File: src/rtl/matrix_capture_if.sv
// Pin and readback bundle for the LED-matrix capture block.
// master = pin driver / reader side, slave = the capture block.
interface matrix_capture_if #(
    parameter int CNT_W = 8
);
    logic             cclk;
    logic             csdi;
    logic             le;
    logic             rclk;
    logic             rsdi;
    logic             oeb;
    logic [3:0]       rd_row;
    logic             err_clr;
    logic [15:0]      rd_data;
    logic [15:0]      row_sel;
    logic [3:0]       cur_row;
    logic             row_valid;
    logic             frame_done;
    logic [CNT_W-1:0] frame_count;
    logic             proto_err;

    modport master (
        output cclk, csdi, le, rclk, rsdi, oeb, rd_row, err_clr,
        input  rd_data, row_sel, cur_row, row_valid, frame_done, frame_count, proto_err
    );

    modport slave (
        input  cclk, csdi, le, rclk, rsdi, oeb, rd_row, err_clr,
        output rd_data, row_sel, cur_row, row_valid, frame_done, frame_count, proto_err
    );
endinterface

File: src/rtl/matrix_capture.sv
// Snoops the 16x16 LED-matrix serial pins and rebuilds the displayed frame.
// Define MATRIX_CAPTURE_OEB_QUAL_EN to commit rows on OEB fall instead of LE rise.
module matrix_capture #(
    parameter int SYNC_STAGES = 2,
    parameter int CNT_W       = 8
) (
    input  logic            clk,
    input  logic            reset_n,
    matrix_capture_if.slave bus
);
    localparam int NP = 6;

    logic [NP-1:0]    pins;
    logic [NP-1:0]    sync_q [SYNC_STAGES];
    logic [NP-1:0]    sync_d [SYNC_STAGES];
    logic [NP-1:0]    prev_q, prev_d, pin_s;
    logic [15:0]      col_sr_q, col_sr_d;
    logic [15:0]      row_sel_q, row_sel_d;
    logic [15:0]      col_latch_q, col_latch_d;
    logic [15:0]      frame_q [16];
    logic [15:0]      frame_d [16];
    logic [15:0]      rd_data_q, rd_data_d;
    logic             frame_done_q, frame_done_d;
    logic [CNT_W-1:0] frame_count_q, frame_count_d;
    logic             proto_err_q, proto_err_d;
    logic             cclk_rise, le_rise, rclk_rise, oeb_fall;
    logic             row_valid, wr_ev;
    logic [3:0]       cur_row;
    logic [15:0]      wr_data;

    // Pin order: {oeb, rsdi, rclk, le, csdi, cclk}
    assign pins = {bus.oeb, bus.rsdi, bus.rclk, bus.le, bus.csdi, bus.cclk};

    always_comb begin
        sync_d[0] = pins;
        for (int i = 1; i < SYNC_STAGES; i++) sync_d[i] = sync_q[i-1];
        pin_s  = sync_q[SYNC_STAGES-1];
        prev_d = pin_s;
    end

    assign cclk_rise = pin_s[0] & ~prev_q[0];
    assign le_rise   = pin_s[2] & ~prev_q[2];
    assign rclk_rise = pin_s[3] & ~prev_q[3];
    assign oeb_fall  = ~pin_s[5] & prev_q[5];

`ifndef MATRIX_CAPTURE_OEB_QUAL_EN
    logic unused_oeb;
    assign unused_oeb = oeb_fall;
`endif

    assign row_valid = (row_sel_q != 16'd0) && ((row_sel_q & (row_sel_q - 16'd1)) == 16'd0);

    always_comb begin
        cur_row = 4'd0;
        if (row_valid) begin
            for (int i = 0; i < 16; i++) if (row_sel_q[i]) cur_row = 4'(i);
        end
    end

    always_comb begin
        col_sr_d      = cclk_rise ? {col_sr_q[14:0], pin_s[1]} : col_sr_q;
        row_sel_d     = rclk_rise ? {row_sel_q[14:0], pin_s[4]} : row_sel_q;
        col_latch_d   = le_rise ? col_sr_q : col_latch_q;
        frame_d       = frame_q;
        frame_done_d  = 1'b0;
        frame_count_d = frame_count_q;
        proto_err_d   = bus.err_clr ? 1'b0 : proto_err_q;
        // Write source and row are the pre-shift values when edges coincide.
`ifdef MATRIX_CAPTURE_OEB_QUAL_EN
        wr_ev   = oeb_fall;
        wr_data = col_latch_d;
`else
        wr_ev   = le_rise;
        wr_data = col_sr_q;
`endif
        if (wr_ev) begin
            if (row_valid) begin
                frame_d[cur_row] = wr_data;
                if (cur_row == 4'd15) begin
                    frame_done_d  = 1'b1;
                    frame_count_d = frame_count_q + 1'b1;
                end
            end else begin
                proto_err_d = 1'b1;
            end
        end
        rd_data_d = frame_q[bus.rd_row];
    end

    always_ff @(posedge clk or negedge reset_n) begin
        if (!reset_n) begin
            for (int i = 0; i < SYNC_STAGES; i++) sync_q[i] <= '0;
            for (int i = 0; i < 16; i++) frame_q[i] <= '0;
            prev_q        <= '0;
            col_sr_q      <= '0;
            row_sel_q     <= '0;
            col_latch_q   <= '0;
            rd_data_q     <= '0;
            frame_done_q  <= 1'b0;
            frame_count_q <= '0;
            proto_err_q   <= 1'b0;
        end else begin
            for (int i = 0; i < SYNC_STAGES; i++) sync_q[i] <= sync_d[i];
            for (int i = 0; i < 16; i++) frame_q[i] <= frame_d[i];
            prev_q        <= prev_d;
            col_sr_q      <= col_sr_d;
            row_sel_q     <= row_sel_d;
            col_latch_q   <= col_latch_d;
            rd_data_q     <= rd_data_d;
            frame_done_q  <= frame_done_d;
            frame_count_q <= frame_count_d;
            proto_err_q   <= proto_err_d;
        end
    end

    assign bus.rd_data     = rd_data_q;
    assign bus.row_sel     = row_sel_q;
    assign bus.cur_row     = cur_row;
    assign bus.row_valid   = row_valid;
    assign bus.frame_done  = frame_done_q;
    assign bus.frame_count = frame_count_q;
    assign bus.proto_err   = proto_err_q;
endmodule

File: src/flat_wrapper.sv
// flat-port wrapper written by rule: the top's interface ports become plain ports
module matrix_capture_flat 
#(
    parameter int SYNC_STAGES = 2,
    parameter int CNT_W       = 8
)
  (clk, reset_n, bus_cclk, bus_csdi, bus_le, bus_rclk, bus_rsdi, bus_oeb, bus_rd_row, bus_err_clr, bus_rd_data, bus_row_sel, bus_cur_row, bus_row_valid, bus_frame_done, bus_frame_count, bus_proto_err);
  matrix_capture_if #(.CNT_W(CNT_W)) bus_i ();
  input  logic clk;
  input  logic reset_n;
  input wire logic [$bits(bus_i.cclk)-1:0] bus_cclk;
  input wire logic [$bits(bus_i.csdi)-1:0] bus_csdi;
  input wire logic [$bits(bus_i.le)-1:0] bus_le;
  input wire logic [$bits(bus_i.rclk)-1:0] bus_rclk;
  input wire logic [$bits(bus_i.rsdi)-1:0] bus_rsdi;
  input wire logic [$bits(bus_i.oeb)-1:0] bus_oeb;
  input wire logic [$bits(bus_i.rd_row)-1:0] bus_rd_row;
  input wire logic [$bits(bus_i.err_clr)-1:0] bus_err_clr;
  output wire logic [$bits(bus_i.rd_data)-1:0] bus_rd_data;
  output wire logic [$bits(bus_i.row_sel)-1:0] bus_row_sel;
  output wire logic [$bits(bus_i.cur_row)-1:0] bus_cur_row;
  output wire logic [$bits(bus_i.row_valid)-1:0] bus_row_valid;
  output wire logic [$bits(bus_i.frame_done)-1:0] bus_frame_done;
  output wire logic [$bits(bus_i.frame_count)-1:0] bus_frame_count;
  output wire logic [$bits(bus_i.proto_err)-1:0] bus_proto_err;
  assign bus_i.cclk = bus_cclk;
  assign bus_i.csdi = bus_csdi;
  assign bus_i.le = bus_le;
  assign bus_i.rclk = bus_rclk;
  assign bus_i.rsdi = bus_rsdi;
  assign bus_i.oeb = bus_oeb;
  assign bus_i.rd_row = bus_rd_row;
  assign bus_i.err_clr = bus_err_clr;
  assign bus_rd_data = bus_i.rd_data;
  assign bus_row_sel = bus_i.row_sel;
  assign bus_cur_row = bus_i.cur_row;
  assign bus_row_valid = bus_i.row_valid;
  assign bus_frame_done = bus_i.frame_done;
  assign bus_frame_count = bus_i.frame_count;
  assign bus_proto_err = bus_i.proto_err;
  matrix_capture #(.SYNC_STAGES(SYNC_STAGES), .CNT_W(CNT_W)) u_core (.clk(clk), .reset_n(reset_n), .bus(bus_i));
endmodule
File: config.mk
export PLATFORM = asap7
export DESIGN_NAME = matrix_capture_flat
export DESIGN_NICKNAME = d
export VERILOG_FILES = /design/src/rtl/matrix_capture_if.sv /design/src/rtl/matrix_capture.sv /design/src/flat_wrapper.sv
export SDC_FILE = /design/constraint.sdc
export NUM_CORES = 1
export LEC_CHECK = 0
export BUFFER_PORTS_ARGS = -buffer_cell BUFx2_ASAP7_75t_R
export CAP_MARGIN = 25
export CORE_MARGIN = 1
export CORE_UTILIZATION = 55
export CORNER = BC
export DETAILED_ROUTE_END_ITERATION = 8
export PLACE_DENSITY = 0.74
export SLEW_MARGIN = 20
export SYNTH_ARGS = -nofsm -noshare
export SYNTH_HDL_FRONTEND = slang
export SYNTH_SLANG_ARGS = --single-unit
File: constraint.sdc
# times in ps, capacitances in fF
create_clock -name clk -period 510 [get_ports clk]
set_clock_uncertainty 15 [all_clocks]
set_input_delay 102 -clock clk [delete_from_list [all_inputs] [get_ports clk]]
set_output_delay 102 -clock clk [all_outputs]
set_load 10 [all_outputs]
# After elaboration in Yosys (flattened, before gate mapping)
# Cells that the tools add are included.
# classes
muxes	28
eq_ne	1
reduce_logical	6
n_lt_le_gt_ge	3
addsub	2
n_bitwise	9
# op_table
op	n
256-bit bitwise mux	1
16-bit binary-select mux with 4-bit select	1
16-bit demux with 4-bit select	1
16-bit 2-to-1 mux	3
4-bit 2-to-1 mux	9
16-bit AND	1
16-bit logical NOT	1
16-bit nonzero test	1
16-bit by 1-bit subtractor with 16-bit output, second input constant	1
3-bit 2-to-1 mux	4
5-bit greater-or-equal comparator, second input constant	2
4-bit inverter with 5-bit output	2
8-bit by 1-bit adder with 8-bit output, second input constant	1
1-bit 2-to-1 mux	7
5-bit by 1-bit less-than comparator with 1-bit output, second input constant	1
4-bit equality test, second input constant	1
2-bit 2-to-1 mux	2
1-bit AND	3
1-bit inverter	3
3-bit AND reduction	1
1-bit logical AND	2
2-bit AND reduction	1
# totals
inputBits	13
out_inout_bits	47
reg_bits	328
word_cells	74

# Longest topological paths before layout
# Gate-level depths: netlist (run 1).
# logic_depth
depth_word	22
ltp_mapped	10
mapped_depth_nobuf	6

# Least setup slack after synthesis (run 1)
# Ideal clock, no wire load.
# synth_timing
path_kind	register -> output
startpoint	register u_core.row_sel_q[2], in the netlist u_core.bus.row_sel[2]
endpoint	output port bus_cur_row[0]
n_path_buf	2
stages_incl_launch_ff	8
arrival_ps	237.0
setup_slack_ps	156.0
required_ps	393.0
cell_sequence	DFFASRHQNx1 INVx1 OA211x2 OAI21x1 AO31x2 BUFx2 BUFx2 AND2x2
# synth_via
elab_chain_cells	15
word_cells_on_any_way	20
classes_between	add/sub: 1; mux: 15; bitwise: 1; reduce/logical: 3
# synth_rtl
item	line_no	source
start, declared	matrix_capture.sv:18	logic [15:0] row_sel_q, row_sel_d;
start signal, assigned	matrix_capture.sv:107	row_sel_q <= row_sel_d;
2-bit 2-to-1 mux (2 in a row)	matrix_capture.sv:56	for (int i = 0; i < 16; i++) if (row_sel_q[i]) cur_row = 4'(i);
3-bit 2-to-1 mux (4 in a row)	matrix_capture.sv:56	
4-bit 2-to-1 mux (8 in a row)	matrix_capture.sv:56	
4-bit 2-to-1 mux (*)	matrix_capture.sv:55	if (row_valid) begin
end, declared	flat_wrapper.sv:21	output wire logic [$bits(bus_i.cur_row)-1:0] bus_cur_row;
# Mark *: on every way between the ends. The rest lies on a longest branch, timed or not.

# Worst setup path after layout (run 1)
# layout_timing
startpoint	register u_core.row_sel_q[15], in the netlist u_core.bus.row_sel[15]
endpoint	output port bus_cur_row[3]
# layout_via
elab_chain_cells	5
word_cells_on_any_way	7
classes_between	add/sub: 1; mux: 2; bitwise: 1; reduce/logical: 3
# layout_rtl
item	line_no	source
16-bit by 1-bit subtractor with 16-bit output	matrix_capture.sv:51	assign row_valid = (row_sel_q != 16'd0) && ((row_sel_q & (row_sel_q - 16'd1)) == 16'd0);
16-bit AND	matrix_capture.sv:51	
16-bit logical NOT	matrix_capture.sv:51	
1-bit logical AND	matrix_capture.sv:51	
4-bit 2-to-1 mux (*)	matrix_capture.sv:55	
# Marked as above.

==> out/results.tsv, run 1 <==
metric	value	unit
status	completed	
grt_usage	12.9	%
rsz0062_at_grt	false	
crit_path_end_kind	primary output	
grt_pass1_wl	9.24	mm
top_layer_used	M6	
drv_cap	0	
fin_cells	2186	
dpl.hpwl	3.71	mm
r2r_end	u_core.frame_q[46]	
r2r_cells	6	
rrSetupSlack	133	ps
start_util	55.5	%
syn-cell-area	259	µm²
drtPass1Iterations	4	
clkTransAtPathRegs	14	ps
area_growth	6.85	%
power_density	6420	nW/µm²
grt_max_degree	76	
n_antenna_cell	0	
hold_path_end	u_core.sync_d[4]	
io_buffer_count	58	
dpl-instance-area	270	µm²
postCtsSetupBuffers	0	
period_minus_slack	434	ps
clock_sinks	327	
critPathMaxFanout	10	
die_y	23.7	µm
ios	60	
p_leak	130	nW
n_fill_cell	2361	
design.die.area	563	µm²
cp.arrival	317	ps
yosysSeqAreaShare	47.8	%
fin_setup_tns	0	ps
min_from	bus_rsdi	
gp_congestion	0.565	
multiInputGateArea	112	µm²
nets	2027	
drtIter0Drc	595	
worstSetupStartpointType	register	
grt_pass1_vias	16300	
cts_tree	done	
fin_crit_sh	85.1	%
wl_m3	3.10	mm
ant_nets	0	
htree_levels	1	
yosys_warnings	1	
vias	18700	
finalPower	0.00178	W
worst_ep_required_time	393	ps
dieWidth	23.7	µm
drcViolationCount	0	
relSlewSlack	26.3	%
worstMarginPinSlew	236	ps
crit_type	register to primary output	
fin_area	277	µm²
postCtsHoldBufs	0	
cts_buffers	18	
ctsResizeCount	0	
dpl_worst_slack	147	ps
seq_area	124	µm²
timing.rr.start	u_core.bus.row_sel[15]	
rows	80	
root_buffer	BUFx8	
layout_common_cells	DFFASRHQNx1, TIEHIx1, AOI21x1	
wl_m4	947	µm
coreArea	468	µm²
fmax	2300	MHz
setup_ws	75.8	ps
setup_violations	0	
viasPerCell	8.54	
timing.final.hold_violations	0	
grt-ovfl-total	0	
wl_m2	1.98	mm
routedWlPerCell	2.80	µm
placed_cells	2154	
ys_types	38	
drt_wl_total	6.11	mm
ys_ff_latch	327	
drive_gt1_share	21.3	%
min_path_type	input pin to register	
syn-instance-count	1770	
ir_drop	4020	µV
clockBufferDepth	3	
syn_area_per_cell	0.147	µm²
drv_slew	0	
clk_latency	69	ps
hold-path-cell-count	1	
synthesized netlist by cell type:
library cell | count | share of area [%]
OAI22x1 | 1 | 0.056
AND5x1 | 67 | 3.0
AND4x1 | 119 | 4.7
TIEHIx1 | 1 | 0.017
AND5x2 | 1 | 0.11
OAI21x1 | 19 | 0.85
AND4x2 | 3 | 0.13
XNOR2x2 | 5 | 0.31
AO21x1 | 102 | 3.4
AO211x2 | 1 | 0.090
INVx1 | 185 | 3.1
BUFx4f | 6 | 0.27
OR5x1 | 4 | 0.18
BUFx3 | 19 | 0.64
AOI21x1 | 212 | 9.5
OR4x1 | 24 | 0.94
MAJx2 | 1 | 0.051
AND3x2 | 1 | 0.039
OA21x2 | 136 | 5.3
AO32x1 | 1 | 0.045
AO221x2 | 1 | 0.062
AOI22x1 | 1 | 0.056
AND3x1 | 12 | 0.40
NAND2x1 | 109 | 3.7
NAND3x2 | 1 | 0.11
BUFx6f | 14 | 0.79
DFFASRHQNx1 | 327 | 48
OA31x2 | 1 | 0.084
OR2x2 | 36 | 1.2
BUFx2 | 144 | 4.0
AOI221x1 | 1 | 0.079
AO31x2 | 2 | 0.18
OA211x2 | 116 | 5.2
OA222x2 | 1 | 0.067
BUFx12f | 2 | 0.20
NOR2x1 | 18 | 0.61
OR3x1 | 65 | 2.2
AND2x2 | 11 | 0.37
where the power goes:
| part | internal (W) | total (W) | switching, W |
|---|---|---|---|
| Combinational | 0.000104 | 0.000355 | 0.000252 |
| Sequential | 0.000615 | 0.000693 | 0.0000777 |
| Clock | 0.000395 | 0.000731 | 0.000336 |
worst max-delay path by stage:
stage                     slack, ps  cells past startpoint                   start                  to
final                            76                      6  u_core.bus.row_sel[15]      bus_cur_row[3]
after global routing             66                      6  u_core.bus.row_sel[15]      bus_cur_row[3]
after CTS                        76                      6  u_core.bus.row_sel[15]      bus_cur_row[3]
after detailed placement        147                      6   u_core.bus.row_sel[9]  u_core.frame_q[45]
after global placement          149                      6   u_core.bus.row_sel[9]  u_core.frame_q[45]
after floorplan                 156                      7   u_core.bus.row_sel[2]      bus_cur_row[0]
critical path: stages (launching register included):
cell	delay [ps]
DFFASRHQNx1	63
AND4x1	52
OA21x2	25
AO221x2	26
AND4x1	33
OA21x2	19
BUFx2	26
kinds of logic after synthesis:
| kind of cell | Yosys count | synth area share (%) |
|---|---|---|
| other | 1 | 0.0169 |
| buffers and inverters | 370 | 9.06 |
| AOI/OAI and AO/OA | 595 | 25.1 |
| adders and majority gates | 1 | 0.0506 |
| xor gates and xnor gates | 5 | 0.309 |
| DFF | 327 | 47.8 |
| and+or+nand+nor | 471 | 17.7 |
registers in the layout, indices dropped and copies added, names as in the netlist:
signal and count:
u_core.bus.frame_count 8, u_core.bus.frame_done 1, u_core.bus.proto_err 1, u_core.bus.rd_data 16, u_core.bus.row_sel 16, u_core.col_sr_q 16, u_core.frame_q 256, u_core.pin_s 5
u_core.prev_q 3, u_core.sync_d 5
layout make-up:
type	instances	share of cell area (%)
clock buffers	31	2.64
clock inverters	1	0.0316
inverters	185	2.92
multi-input cells	1072	40.4
flip-flops and latches	327	44.7
well taps	160	1.68
tie cells	327	5.16
repair buffers	83	2.48
metrics by stage:
| stage | hold slack [ps] | util, % |
|---|---|---|
| 4_1_cts | 14.1 | 59.3 |
| 5_1_grt | 12.9 | 59.3 |
| 2_1_floorplan | 15.8 | - |
| 3_3_place_gp | 16.3 | 57.7 |
| 6_report | 16.1 | 59.3 |
| 3_5_place_dp | 16.2 | 57.7 |
metal layers:
metal	vias to the layer above	GRT usage, %
M7	-	0
M6	0	0
M5	2	1.29
M4	73	3.70
M3	1581	26.8
M2	10600	31.3
M1	6423	-
Power figures use the tool's default switching activity.
==> run 2: changes to the inputs <==
--- a/config.mk
+++ b/config.mk
@@ -7,6 +7,7 @@
 export LEC_CHECK = 0
 export BUFFER_PORTS_ARGS = -buffer_cell BUFx2_ASAP7_75t_R
 export CAP_MARGIN = 25
+export CORE_ASPECT_RATIO = 1.75
 export CORE_MARGIN = 1
 export CORE_UTILIZATION = 55
 export CORNER = BC
==> out/results.tsv, run 2 (synthesis gave the netlist of run 1 again) <==
metric	value	unit	change
r2r_end	u_core.frame_q[42]		
layout_common_cells	DFFASRHQNx1, TIEHIx1, AOI21x1		
gp_congestion	0.589		+4.3%
regMostFlops	u_core.frame_q		
critPathMaxFanout	34		+24
grt_usage	12.8	%	-0.061 points
wl_m3	3.50	mm	+13%
wl_m4	752	µm	-21%
critPathBufInv	1		unchanged
r2r_cells	6		unchanged
crit_type	register to primary output		
postCtsSetupBuffers	0		unchanged
placed_cells	2208		+2.5%
fin_crit_sh	93.5	%	+8.3 points
coreArea	468	µm²	+0.12%
drcViolationCount	0		unchanged
viasPerCell	8.35		-2.2%
period_minus_slack	477	ps	+42.4 ps
ctsResizeCount	0		unchanged
largest_reg_flops	256		unchanged
worstSetupStartpointType	register		
cp.depth	6		unchanged
rows	106		+33%
timing.final.hold_violations	0		unchanged
cp.arrival	360	ps	+42 ps
setup_violations	0		unchanged
cp_cell_sequence	AND4x1, OA21x2, AO221x2, AND4x1, OA21x2, BUFx2		
design.die.area	566	µm²	+0.61%
cts_tree	done		
postCtsHoldBufs	0		unchanged
htree_levels	1		unchanged
max_stage_delay	64	ps	about the same
vias	18700		+0.080%
rsz0062_at_grt	false		
dpl_worst_slack	102	ps	-45.2 ps
p_leak	129	nW	-0.62%
wl_m2	1.82	mm	-8.2%
fin_cells	2237		+2.3%
grt_pass1_wl	9.31	mm	+0.71%
status	completed		
die_y	30.7	µm	+30%
fin_setup_tns	0	ps	unchanged
rrSetupSlack	88	ps	-45 ps
worst_ep_required_time	393	ps	about the same
root_buffer	BUFx8		
grt_pass1_vias	16700		+2.6%
fmax	2100	MHz	-8.9%
drtIter0Drc	461		-23%
ant_nets	0		unchanged
nets	2028		+0.049%
drive_gt1_share	21.3	%	-0.039 points
n_fill_cell	2461		+4.2%
clockBufferDepth	3		unchanged
setup_ws	33.4	ps	-42.4 ps
n_antenna_cell	0		unchanged
drtPass1Iterations	4		unchanged
critPathSlowestCell	DFFASRHQNx1		
cp-endpoint	bus_cur_row[3]		
ir_drop	6080	µV	+51%
clock_sinks	327		unchanged
drt_wl_total	6.16	mm	+0.74%
worstMarginPinSlew	216	ps	-19.8 ps
clkTransAtPathRegs	16	ps	+3 ps
grt_max_degree	78		+2.6%
ios	60		unchanged
min_path_type	input pin to async pin		
startpoint	u_core.bus.row_sel[15]		
timing.rr.start	u_core.bus.row_sel[15]		
power_density	6240	nW/µm²	-2.7%
whs	15.2	ps	-0.942 ps
start_util	55.4	%	-0.066 points
routedWlPerCell	2.75	µm	-1.6%
io_buffer_count	58		unchanged
clk_latency	69	ps	about the same
critPathTopFamily	compound AO/OA/AOI/OAI gates		
relSlewSlack	32.4	%	+6.2 points
drv_cap	0		unchanged
dpl.hpwl	4.03	mm	+8.7%
dieWidth	18.4	µm	-22%
cts_buffers	17		-1
grt-ovfl-total	0		unchanged
area_growth	7.27	%	
finalPower	0.00174	W	-2.4%
drv_slew	0		unchanged
crit_path_end_kind	primary output		
==> run 2: layer usage <==
layer  vias up  GRT usage (%)  part of all wire, %
M1        6423              -                    -
M5           0           1.64                  1.4
M3        1474           30.3                   57
M7           -              0                    0
M4          74           2.73                   12
M6           0              0                    0
M2       10700           27.0                   30
==> run 2: worst min-delay path by stage <==
stage                     startpoint                  to  slack, ps  cells after the start
finish                       reset_n  u_core.frame_q[89]         15                      1
global route                  bus_le    u_core.sync_d[2]         12                      1
CTS                           bus_le    u_core.sync_d[2]         13                      1
detailed placement  u_core.sync_d[1]     u_core.pin_s[1]         16                      1
global placement    u_core.sync_d[2]     u_core.pin_s[2]         16                      1
floorplan           u_core.sync_d[0]     u_core.pin_s[0]         16                      1
==> run 2: area by class of cell <==
class | count | area, µm² | area share, %
Timing Repair Buffer | 85 | 6.93 | 2.49
Tap cell | 212 | 6.18 | 2.22
Tie cell | 327 | 14.3 | 5.14
Multi-Input combinational cell | 1072 | 112 | 40.2
Inverter | 185 | 8.09 | 2.91
Clock buffer | 24 | 6.09 | 2.19
Clock inverter | 5 | 0.816 | 0.293
Sequential cell | 327 | 124 | 44.5
==> run 2: through the flow <==
stage | cell area [µm²] | utilization [%]
2_1_floorplan | 274 | -
3_3_place_gp | 271 | 58.0
3_5_place_dp | 271 | 58.0
4_1_cts | 278 | 59.4
5_1_grt | 278 | 59.4
6_report | 278 | 59.4
==> run 2: power breakdown <==
part | total (W) | internal [W] | leakage (nW) | switching, W
Combinational | 0.000358 | 0.000105 | 88.9 | 0.000253
Clock | 0.000688 | 0.000342 | 6.51 | 0.000346
Sequential | 0.000691 | 0.000614 | 33.8 | 0.0000774
Total | 0.00174 | 0.00106 | 129 | 0.000676
==> run 3: changes to the inputs <==
--- a/config.mk
+++ b/config.mk
@@ -11,6 +11,7 @@
 export CORE_MARGIN = 1
 export CORE_UTILIZATION = 55
 export CORNER = BC
+export CTS_BUF_LIST = BUFx4_ASAP7_75t_R BUFx8_ASAP7_75t_R
 export DETAILED_ROUTE_END_ITERATION = 8
 export PLACE_DENSITY = 0.74
 export SLEW_MARGIN = 20
==> out/results.tsv, run 3 (synthesis gave the netlist of run 1 again) <==
metric	value	unit	change
fin_setup_tns	0	ps	unchanged
grt-ovfl-total	0		unchanged
drv_cap	0		unchanged
whs	15.4	ps	+0.242 ps
hold-path-cell-count	1		
postCtsSetupBuffers	0		unchanged
largest_reg_flops	256		unchanged
design.die.area	566	µm²	unchanged
ant_nets	0		unchanged
setup_violations	0		unchanged
r2r_end	u_core.frame_q[45]		
worst_ep_required_time	393	ps	about the same
critPathBufInv	1		unchanged
multiInputGateArea	112	µm²	unchanged
cts_buffers	36		+19
status	completed		
timing.rr.start	u_core.bus.row_sel[15]		
cp_cell_sequence	AND4x1, OA21x2, AO221x2, AND4x1, OA21x2, BUFx2		
grt_max_degree	78		unchanged
ctsResizeCount	0		unchanged
viasPerCell	8.29		-0.68%
worstSetupStartpointType	register		
drv_slew	0		unchanged
die_y	30.7	µm	unchanged
rrSetupSlack	93	ps	+5 ps
drive_gt1_share	22.5	%	+1.2 points
critPathSlowestCell	DFFASRHQNx1		
coreArea	468	µm²	unchanged
max_stage_delay	63	ps	about the same
n_antenna_cell	0		unchanged
grt_usage	13.0	%	+0.19 points
start_util	55.4	%	unchanged
root_buffer	BUFx8		
clockBufferDepth	3		unchanged
startpoint	u_core.bus.row_sel[15]		
min_path_type	register to register		
drt_wl_total	6.22	mm	+1.1%
hold_path_end	u_core.pin_s[1]		
io_buffer_count	58		unchanged
area_growth	8.34	%	
clkTransAtPathRegs	13	ps	-4 ps
ir_drop	3990	µV	-34%
dpl.hpwl	4.03	mm	unchanged
critPathMaxFanout	34		unchanged
crit_type	register to primary output		
grt_pass1_vias	16900		+1.2%
drcViolationCount	0		unchanged
htree_levels	2		+1
nets	2047		+0.94%
n_fill_cell	2438		-0.93%
relSlewSlack	27.0	%	-5.5 points
rsz0062_at_grt	false		
power_density	6650	nW/µm²	+6.6%
clk_latency	63	ps	-6 ps
seq_area	124	µm²	unchanged
min_from	u_core.sync_d[1]		
grt_pass1_wl	9.41	mm	+1.1%
cp.arrival	353	ps	-6 ps
gp_congestion	0.589		unchanged
drtIter0Drc	488		+5.9%
routedWlPerCell	2.74	µm	-0.34%
postCtsHoldBufs	0		unchanged
layout_common_cells	DFFASRHQNx1, TIEHIx1, AOI21x1		
vias	18800		+0.74%
worstMarginPinSlew	234	ps	+17.5 ps
dieWidth	18.4	µm	unchanged
regMostFlops	u_core.frame_q		
period_minus_slack	470	ps	-6.49 ps
timing.final.hold_violations	0		unchanged
rows	106		unchanged
ios	60		unchanged
drtPass1Iterations	4		unchanged
fmax	2130	MHz	+1.4%
r2r_cells	6		unchanged
fin_util	60.0	%	+0.59 points
crit_path_end_kind	primary output		
cts_tree	done		
clock_sinks	327		unchanged
fin_crit_sh	92.2	%	-1.3 points
critPathTopFamily	compound AO/OA/AOI/OAI gates		
p_leak	131	nW	+1.4%
==> run 3: metrics by stage <==
stage	worst slack [ps]	instances	power (W)	cell area [µm²]
after global placement	104	2208	0.00105	271
after CTS	37.2	2269	0.00186	281
after detailed placement	102	2208	0.00106	271
after global routing	31.8	2269	0.00191	281
after floorplan	156	2096	0.000995	274
final	39.9	2269	0.00187	281
==> run 3: worst reg2reg max path, delay by kind of cell (launching register included) <==
kind               cells  stage delay [ps]
DFF                    1               63
AOI/OAI and AO/OA      3              118
and+or+nand+nor        3              210
==> run 3: area by class of cell <==
type	count	share of cell area, %
timing repair buffer	85	2.46
tap	212	2.20
tie	327	5.09
inverter	185	2.88
clock buffer	58	3.38
clock inverter	3	0.0726
sequential	327	44.1
multi-input combinational	1072	39.8
==> run 3: how the worst max path moves through the flow <==
stage                         end  slack [ps]  depth (start not counted)
2_1_floorplan      bus_cur_row[0]         156                          7
6_report           bus_cur_row[3]          40                          6
5_1_grt            bus_cur_row[3]          32                          6
3_3_place_gp   u_core.frame_q[41]         104                          6
3_5_place_dp   u_core.frame_q[41]         102                          6
4_1_cts            bus_cur_row[3]          37                          6
==> run 3: power by group <==
| group | switching (W) | internal, W | leakage (nW) |
|---|---|---|---|
| clock network | 0.000342 | 0.000475 | 8.27 |
| registers | 0.0000775 | 0.000616 | 33.8 |
| logic | 0.000254 | 0.000105 | 88.9 |
| total | 0.000673 | 0.00120 | 131 |
==> run 3: metal layers <==
metal	vias up	track usage (%)	wire, µm
M1	6474	-	-
M2	10800	26.9	1840
M3	1463	30.8	3530
M4	96	3.04	746
M5	2	1.98	104
M6	2	0	0
M7	-	0	0
